## src/rtl/cmd_rx_pkg.sv

```systemverilog
// Shared types and constants for the command-frame receiver.
// Holds the FSM state enum, rx_ctrl codes and default header/tail/opcode words.
package cmd_rx_pkg;

   typedef enum logic [2:0] {
      ST_HUNT,
      ST_HDR0,
      ST_HDR1,
      ST_OPC,
      ST_PAY,
      ST_CSUM,
      ST_TAIL0,
      ST_TAIL1
   } state_t;

   localparam logic [1:0] RX_CTRL_DATA  = 2'b00;
   localparam logic [1:0] RX_CTRL_COMMA = 2'b01;

   localparam logic [15:0] DEF_HDR0    = 16'h2410;
   localparam logic [15:0] DEF_HDR1    = 16'h1984;
   localparam logic [15:0] DEF_TAIL0   = 16'hDBEF;
   localparam logic [15:0] DEF_TAIL1   = 16'hE67B;
   localparam logic [15:0] DEF_OP_CFG  = 16'h0001;
   localparam logic [15:0] DEF_OP_TIME = 16'h0002;
   localparam logic [15:0] DEF_OP_SHUT = 16'hA5A5;

endpackage

```

## src/rtl/cmd_rx_csum.sv

```systemverilog
// Modulo-2^DW running checksum: clear, accumulate, compare.
// Ports: clk, rst_n, clr, en, din (added word), ref_word (expected sum) -> match.
module cmd_rx_csum #(
   parameter int DW = 16
) (
   input  logic          clk,
   input  logic          rst_n,
   input  logic          clr,
   input  logic          en,
   input  logic [DW-1:0] din,
   input  logic [DW-1:0] ref_word,
   output logic          match
);

   logic [DW-1:0] acc;

   always_ff @(posedge clk or negedge rst_n) begin
      if (!rst_n) begin
         acc <= '0;
      end else if (clr) begin
         acc <= '0;
      end else if (en) begin
         acc <= acc + din;
      end
   end

   assign match = (acc == ref_word);

endmodule

```

## src/rtl/cmd_frame_rx.sv

```systemverilog
// Command-frame receiver: comma hunt, header/tail match, checksum, commit.
// Ports: clk, rst_n, rx_valid/rx_data/rx_ctrl in; cfg_regs, cfg_opcode,
// cfg_done, shutdown, err_csum, err_op, err_frame out.
// Optional idle timeout mid-frame when CMD_RX_TIMEOUT_EN is defined.
module cmd_frame_rx
   import cmd_rx_pkg::*;
#(
   parameter int            DW      = 16,
   parameter int            NPAY    = 14,
   parameter int            NTIME   = 4,
   parameter logic [DW-1:0] HDR0    = DEF_HDR0,
   parameter logic [DW-1:0] HDR1    = DEF_HDR1,
   parameter logic [DW-1:0] TAIL0   = DEF_TAIL0,
   parameter logic [DW-1:0] TAIL1   = DEF_TAIL1,
   parameter logic [DW-1:0] OP_CFG  = DEF_OP_CFG,
   parameter logic [DW-1:0] OP_TIME = DEF_OP_TIME,
   parameter logic [DW-1:0] OP_SHUT = DEF_OP_SHUT,
   parameter int            TIMEOUT = 1024
) (
   input  logic             clk,
   input  logic             rst_n,
   input  logic             rx_valid,
   input  logic [DW-1:0]    rx_data,
   input  logic [1:0]       rx_ctrl,
   output logic [NPAY*DW-1:0] cfg_regs,
   output logic [DW-1:0]    cfg_opcode,
   output logic             cfg_done,
   output logic             shutdown,
   output logic             err_csum,
   output logic             err_op,
   output logic             err_frame
);

   localparam int IW = (NPAY > 1) ? $clog2(NPAY) : 1;

   state_t        state, state_nxt;
   logic [IW-1:0] idx;
   logic [DW-1:0] opc_q;
   logic [DW-1:0] shadow [NPAY];
   logic [DW-1:0] cfg_q  [NPAY];
   logic          csum_ok, csum_match;
   logic          is_comma, is_data, is_bad, in_frame, tmo;
   logic          csum_clr, csum_en, opc_ld, pay_ld, csum_ld;
   logic          commit, frm_err;

   assign is_comma = (rx_ctrl == RX_CTRL_COMMA);
   assign is_data  = (rx_ctrl == RX_CTRL_DATA);
   assign is_bad   = rx_ctrl[1];
   assign in_frame = (state inside {ST_OPC, ST_PAY, ST_CSUM,
                                    ST_TAIL0, ST_TAIL1});

   cmd_rx_csum #(.DW(DW)) u_csum (
      .clk      (clk),
      .rst_n    (rst_n),
      .clr      (csum_clr),
      .en       (csum_en),
      .din      (rx_data),
      .ref_word (rx_data),
      .match    (csum_match)
   );

`ifdef CMD_RX_TIMEOUT_EN
   localparam int TW = $clog2(TIMEOUT + 1);
   logic [TW-1:0] idle_cnt;

   always_ff @(posedge clk or negedge rst_n) begin
      if (!rst_n) begin
         idle_cnt <= '0;
      end else if (rx_valid || !in_frame) begin
         idle_cnt <= '0;
      end else begin
         idle_cnt <= idle_cnt + 1'b1;
      end
   end

   // fires on the TIMEOUT-th consecutive idle cycle
   assign tmo = in_frame && !rx_valid &&
                (idle_cnt == TW'(TIMEOUT - 1));
`else
   // no idle limit in this build; term is constant false
   assign tmo = (TIMEOUT < 0);
`endif

   always_comb begin
      state_nxt = state;
      csum_clr  = 1'b0;
      csum_en   = 1'b0;
      opc_ld    = 1'b0;
      pay_ld    = 1'b0;
      csum_ld   = 1'b0;
      commit    = 1'b0;
      frm_err   = 1'b0;
      if (rx_valid && in_frame && (is_bad || is_comma)) begin
         // a comma is also the start of the next frame
         frm_err   = 1'b1;
         state_nxt = is_comma ? ST_HDR0 : ST_HUNT;
      end else if (rx_valid) begin
         unique case (state)
            ST_HUNT: begin
               if (is_comma) state_nxt = ST_HDR0;
            end
            ST_HDR0: begin
               if (is_comma)
                  state_nxt = ST_HDR0;
               else if (is_data && rx_data == HDR0)
                  state_nxt = ST_HDR1;
               else
                  state_nxt = ST_HUNT;
            end
            ST_HDR1: begin
               csum_clr = 1'b1;
               if (is_comma)
                  state_nxt = ST_HDR0;
               else if (is_data && rx_data == HDR1)
                  state_nxt = ST_OPC;
               else
                  state_nxt = ST_HUNT;
            end
            ST_OPC: begin
               csum_en   = 1'b1;
               opc_ld    = 1'b1;
               state_nxt = ST_PAY;
            end
            ST_PAY: begin
               csum_en = 1'b1;
               pay_ld  = 1'b1;
               if (idx == IW'(NPAY - 1)) state_nxt = ST_CSUM;
            end
            ST_CSUM: begin
               csum_ld   = 1'b1;
               state_nxt = ST_TAIL0;
            end
            ST_TAIL0: begin
               if (rx_data == TAIL0) begin
                  state_nxt = ST_TAIL1;
               end else begin
                  frm_err   = 1'b1;
                  state_nxt = ST_HUNT;
               end
            end
            ST_TAIL1: begin
               commit    = (rx_data == TAIL1);
               frm_err   = (rx_data != TAIL1);
               state_nxt = ST_HUNT;
            end
            default: state_nxt = ST_HUNT;
         endcase
      end else if (tmo) begin
         frm_err   = 1'b1;
         state_nxt = ST_HUNT;
      end
   end

   always_ff @(posedge clk or negedge rst_n) begin
      if (!rst_n) begin
         state      <= ST_HUNT;
         idx        <= '0;
         opc_q      <= '0;
         csum_ok    <= 1'b0;
         cfg_opcode <= '0;
         cfg_done   <= 1'b0;
         shutdown   <= 1'b0;
         err_csum   <= 1'b0;
         err_op     <= 1'b0;
         err_frame  <= 1'b0;
         for (int k = 0; k < NPAY; k++) begin
            shadow[k] <= '0;
            cfg_q[k]  <= '0;
         end
      end else begin
         state     <= state_nxt;
         cfg_done  <= 1'b0;
         shutdown  <= 1'b0;
         err_csum  <= 1'b0;
         err_op    <= 1'b0;
         err_frame <= frm_err;
         if (opc_ld) begin
            opc_q <= rx_data;
            idx   <= '0;
         end
         if (pay_ld) begin
            shadow[idx] <= rx_data;
            idx         <= idx + 1'b1;
         end
         if (csum_ld) csum_ok <= csum_match;
         if (commit) begin
            if (!csum_ok) begin
               err_csum <= 1'b1;
            end else if (opc_q == OP_CFG) begin
               for (int k = 0; k < NPAY; k++) cfg_q[k] <= shadow[k];
               cfg_opcode <= opc_q;
               cfg_done   <= 1'b1;
            end else if (opc_q == OP_TIME) begin
               for (int k = 0; k < NTIME; k++) cfg_q[k] <= shadow[k];
               cfg_opcode <= opc_q;
               cfg_done   <= 1'b1;
            end else if (opc_q == OP_SHUT) begin
               cfg_opcode <= opc_q;
               shutdown   <= 1'b1;
            end else begin
               err_op <= 1'b1;
            end
         end
      end
   end

   for (genvar g = 0; g < NPAY; g++) begin : g_flat
      assign cfg_regs[g*DW +: DW] = cfg_q[g];
   end

endmodule
```

## config.mk

```make
export PLATFORM = ihp-sg13g2
export DESIGN_NAME = cmd_frame_rx
export DESIGN_NICKNAME = d
export VERILOG_FILES = /design/src/rtl/cmd_rx_pkg.sv /design/src/rtl/cmd_rx_csum.sv /design/src/rtl/cmd_frame_rx.sv
export SDC_FILE = /design/constraint.sdc
export NUM_CORES = 1
export LEC_CHECK = 0
export ABC_AREA = 1
export BUFFER_PORTS_ARGS = -buffer_cell sg13g2_buf_2
export CAP_MARGIN = 0
export CORE_ASPECT_RATIO = 0.9
export CORE_MARGIN = 20
export CORE_UTILIZATION = 45
export CTS_BUF_LIST = sg13g2_buf_4
export DETAILED_ROUTE_END_ITERATION = 7
export PLACE_DENSITY = 0.67
export SLEW_MARGIN = 10
export SYNTH_ARGS = -nofsm -noshare
export SYNTH_HDL_FRONTEND = slang
export SYNTH_SLANG_ARGS = --single-unit
```

## constraint.sdc

```tcl
create_clock -name clk -period 4.4 [get_ports clk]
set_input_delay 0.66 -clock clk [delete_from_list [all_inputs] [get_ports clk]]
set_output_delay 0.66 -clock clk [all_outputs]
set_load 0.005 [all_outputs]
```

; Word-level counts from Yosys, hierarchy flattened
; Index checks and enable logic that the tools add are counted.
[op_classes]
add_sub_neg = 2
n_lt_le_gt_ge = 2
n_eq_ne = 20
n_mux = 61
bitwise = 1
reduce_logical = 19
[op_table]
columns = operator, count
row1 = $bwmux 224, 1
row2 = $mux 64, 2
row3 = $mux 16, 6
row4 = $demux 16 s4, 1
row5 = $eq 16x16->1 const B, 3
row6 = $mux 1, 38
row7 = $pmux 3 s8, 1
row8 = $add 16x16->16, 1
row9 = $eq 16x1->1 const B, 1
row10 = $eq 16x13->1 const B, 1
row11 = $eq 16x14->1 const B, 1
row12 = $eq 16x16->1, 1
row13 = $eq 16x2->1 const B, 1
row14 = $ne 16x16->1 const B, 1
row15 = $mux 3, 5
row16 = $eq 3x3->1 const B, 4
row17 = $reduce_and 3->1, 4
row18 = $mux 2, 4
row19 = $mux 4, 2
row20 = $reduce_bool 2->1, 4
row21 = $eq 3x2->1 const B, 2
row22 = $ge 5x5->1 const B, 1
row23 = $logic_and 1x1->1, 5
row24 = $lt 5x1->1 const B, 1
row25 = 14 further kinds, 14
[totals]
ff_bits = 509
in_bits = 21
output_inout_bits = 245
word_cells = 144

; Longest topological paths before layout
[depth]
word_depth = 7
ltp_mapped = 21
depth_no_buf = 20

; Cells and area by module
; From an unflattened synthesis, not the netlist that was laid out.
[hier_totals]
hier_cells = 2212
area_unflattened_um2 = 39958.5
[modules_own_cells]
columns = module, instances, cells_each, area_each_um2, seq_area_each_um2
row1 = cmd_frame_rx, 1, 1995, 37396.5, 24151.5
row2 = cmd_rx_csum, 1, 217, 2561.9, 783.8

; Worst setup path before layout
; OpenSTA, ideal clock, no wires.
[synth_path]
path_kind = input -> register
from = in rx_data[0]
to = reg u_csum.acc[14]
setup_time_ns = 0.118
arrival_time_ns = 1.935
t_required_ns = 4.282
setup_slack_ns = 2.347
stages = 21
path_buffers = 1
cell_sequence = buf_8 -> nand2_2 -> o21ai_1 -> nand2_2 -> nand2_2 -> nand2_2 -> nand2_2 -> nand2_2 -> nand2_2 -> nand3_1 -> nand2_2 -> nand3_1 -> nand2_2 -> nand3_1 -> nand2_2 -> nand3_1 -> nand2_2 -> nand2_2 -> nand2_2 -> nand3_1 -> nand2_1
[synth_via]
elab_chain_cells = 3
[synth_rtl]
columns = element, line
row1 = from (decl), cmd_frame_rx.sv:23  ; input logic [DW-1:0] rx_data,
row2 = $add 16x16->16, cmd_rx_csum.sv:23  ; acc <= acc + din;
row3 = $mux 16, cmd_rx_csum.sv:22  ; end else if (en) begin
row4 = $mux 16, cmd_rx_csum.sv:20  ; end else if (clr) begin
row5 = to (signal assigned), cmd_rx_csum.sv:23
row6 = to (decl), cmd_rx_csum.sv:15  ; logic [DW-1:0] acc;
; Every way passes these cells. The select of a mux whose other input is x is not followed.
; A chain may end at the register's enable or synchronous reset.

; Final worst setup path
[layout_path]
from = in rx_data[13]
to = reg cfg_q, in the netlist cfg_regs[163]
[layout_via]
elab_chain_cells = 5
[layout_rtl]
columns = element, line
row1 = $eq 16x16->1, cmd_frame_rx.sv:142  ; commit = (rx_data == TAIL1);
row2 = $mux 1, cmd_frame_rx.sv:98  ; unique case (state)
row3 = $mux 1, cmd_frame_rx.sv:97  ; end else if (rx_valid) begin
row4 = $mux 1, cmd_frame_rx.sv:93  ; if (rx_valid && in_frame && (is_bad || is_comma)) begin
row5 = $reduce_and 3->1 (no line), -
row6 = "to (signal, indexed assignment)", cmd_frame_rx.sv:168  ; cfg_q[k] <= '0;
row7 = to (decl), cmd_frame_rx.sv:40  ; logic [DW-1:0] cfg_q [NPAY];
; Every way passes these cells.

==> results.py <==
metrics = {
    "place": {
        "gp_routability_congestion": 0.553,
        "dpl.hpwl_um": 59000,
        "dp.cells": 2031,
        "pre_cts_slack_ps": 1230,
        "port_buffers": 265,
    },
    "final_layout": {
        "fin_nets": 2157,
        "layout_commonest_cell": "dfrbpq_1",
        "final_core_util": 0.524,
        "instances_no_fill": 2200,
        "syn2layout_area_growth_pct": 13.7,
        "layout_common_cells": "dfrbpq_1, nand2_1, buf_2, o21ai_1, mux2_1",
        "diodes": 0,
        "fillers": 4255,
        "layout-drive-gt1-share": 0.188,
    },
    "clock_network": {
        "cts_num_sinks": 509,
        "ctsHoldBuffers": 0,
        "clk_path_buf_depth": 3,
        "cts-root-buf": "buf_4",
        "ctsResizeCount": 0,
        "clkTransAtPathRegs_ps": 50,
        "clk_latency_ps": 500,
        "cts_tree": "built",
        "cts_htree_levels": 4,
        "postCtsSetupRepairBufs": 0,
        "numCtsBuffers": 103,
    },
    "logic_synthesis": {
        "synth_top_area_cell": "dfrbpq_1",
        "synthFlopType": "dfrbpq_1",
        "synth_xor_area_frac": 0.00277,
        "ys_seq_elements": 509,
        "synth_comb_area_leader": "multiplexers",
        "synth.area.top_cells": "dfrbpq_1, mux2_1, o21ai_1, nand2_1, buf_1",
        "yosys.area_share.simple": 0.0960,
        "syn-instance-count": 1660,
        "synth-seq-area-share": 0.679,
        "syn_area_per_cell_um2": 22.1,
        "synth.distinct_cells": 26,
        "netlist_area_mm2": 0.0367,
        "synthMuxAreaShare": 0.117,
        "synth_compound_area_frac": 0.0700,
        "syn-num-nets": 1681,
        "yosysTopAreaCellShare": 0.679,
        "ys_warn_count": 1,
    },
    "global_routing": {
        "top_usage_layer": "Metal2",
        "antenna_found_initial": 0,
        "grt_pass1_wl_um": 112000,
        "grt_max_degree": 17,
        "first_global_vias": 14300,
        "grt_util_metal2": 0.204,
        "grt_use_total": 0.0920,
        "grt_util_metal3": 0.167,
        "metal4_usage": 0.000357,
        "gr-total-overflow": 0,
    },
    "timing": {
        "hold_viol": 0,
        "timing.final.max_slew_violations": 0,
        "worst_pin_slew_ps": 554,
        "timing.final.crit_period_ps": 2700,
        "finalSetupViolations": 0,
        "tns_ps": 0,
        "layout_setup_ws_ps": 1700,
        "finalCritPeriodShare": 0.614,
        "fin_skew_ps": 33.2,
        "rsz0062_at_grt": "no",
        "drv_fanout": 1,
        "max_freq_ghz": 0.370,
        "slew_headroom": 0.779,
    },
    "drt": {
        "antenna_left": 0,
        "drt_first_iter_violations": 627,
        "wl_per_cell_um": 35.0,
        "drc": 0,
        "via_per_inst": 6.21,
        "wl_um": 76900,
        "dr.pass1.iters": 4,
        "via_count": 13700,
    },
    "power_and_ir_drop": {
        "total_power_uw": 10300,
        "ir_drop_mv": 3.46,
        "p_per_area_mw_per_mm2": 246,
        "p_leak_uw": 2.61,
    },
    "worst_setup_path": {
        "slowest_delay_ps": 490,
        "crit_path_top_delay_cell": "nand3b_1",
        "critPathRequiredTime_ps": 4760,
        "critical_path.max_fanout": 8,
        "crit_type": "input port to flip-flop",
        "worstPathCellList": "buf_2 -> inv_1 -> nor4_1 -> nand3_1 -> nor2_1 -> nand3_1 -> nor2_1 -> nand3b_1 -> buf_4 -> buf_1 -> buf_1 -> mux2_1",
        "endpoint_kind": "flip-flop",
        "crit_arrival_ps": 3070,
        "crit_path_start_kind": "input port",
    },
    "floorplan": {
        "coreArea_mm2": 0.0796,
        "core.rowCount": 70,
        "tap_cells": 0,
        "start_util": 0.461,
        "die_area_mm2": 0.106,
        "ioPinCount": 266,
        "fp.dieH_um": 311,
        "die_w_um": 341,
    },
    "hold_path": {
        "hold_path.class": "flip-flop to flip-flop",
    },
    "run_status": {
        "status": "complete, but fails checks",
        "violations": "fanout limit",
    },
    "job": {
        "drv_cap": 0,
    },
}
## cells in the mapped netlist (9+ instances only)
| cell | count |
|---|---|
| a21oi_1 | 12 |
| and2_1 | 9 |
| buf_1 | 73 |
| buf_2 | 20 |
| buf_4 | 13 |
| dfrbpq_1 | 509 |
| inv_1 | 72 |
| mux2_1 | 236 |
| nand2_1 | 315 |
| nand2_2 | 14 |
| nand3_1 | 25 |
| nor2_1 | 39 |
| nor4_1 | 14 |
| o21ai_1 | 259 |
## where the power goes
part | internal [uW] | total, uW | switching (uW)
Combinational | 300 | 808 | 508
Sequential | 7080 | 7360 | 280
Clock | 989 | 2100 | 1110
## registers in the layout (all words and copies together) (netlist names)
| signal | flops |
|---|---|
| cfg_opcode | 16 |
| csum_ok | 1 |
| u_csum.acc | 16 |
| cfg_regs | 224 |
| err_frame | 1 |
| shutdown | 1 |
| shadow | 224 |
| err_op | 1 |
| cfg_done | 1 |
| idx | 4 |
| state | 3 |
| err_csum | 1 |
| opc_q | 16 |
## metrics by stage
stage                     hold WS (ps)  cell area (um2)
after floorplan                    245            36700
final                              279            41800
after global routing               290            41800
after global placement             268            39800
after CTS                          283            41800
after detailed placement           270            39800
## worst max-delay path: cells and delay by family
family	cells	cell delay (ps)
buffers and inverters	5	930
and+or+nand+nor	6	1310
muxes	1	170
## layout make-up
type	instances	area, um2	share of cell area
flip-flops and latches	509	24900	0.597
multi-input cells	972	10500	0.251
repair buffers	478	3960	0.0948
clock buffers	113	1640	0.0393
inverters	72	392	0.00939
clock inverters	56	345	0.00826
## layer usage
| layer | share of wire | routed length (um) |
|---|---|---|
| Metal5 | 0.00013 | 10 |
| Metal3 | 0.50 | 38100 |
| Metal2 | 0.49 | 37700 |
| Metal4 | 0.014 | 1060 |
## path summary, 6_finish.rpt
kind / start / slack (ps) / endpoint / cells past startpoint
max reg2reg: state[2] / 1900 / cfg_regs[163] / 11
min reg2reg: cfg_opcode[12] / 280 / cfg_opcode[12] / 1
min: cfg_opcode[12] / 280 / cfg_opcode[12] / 1
max: rx_data[13] / 1700 / cfg_regs[163] / 12
min in group asynchronous: rst_n / 600 / shadow[162] / 2
max in group asynchronous: rst_n / 2730 / cfg_regs[219] / 6
## logic make-up after synthesis
kind of cell | count (synthesis)
buf+inv | 179
flops | 509
simple gates | 449
compound gates | 280
mux | 236
xor+xnor | 7
Note: power is estimated with default switching activity, not from simulation.
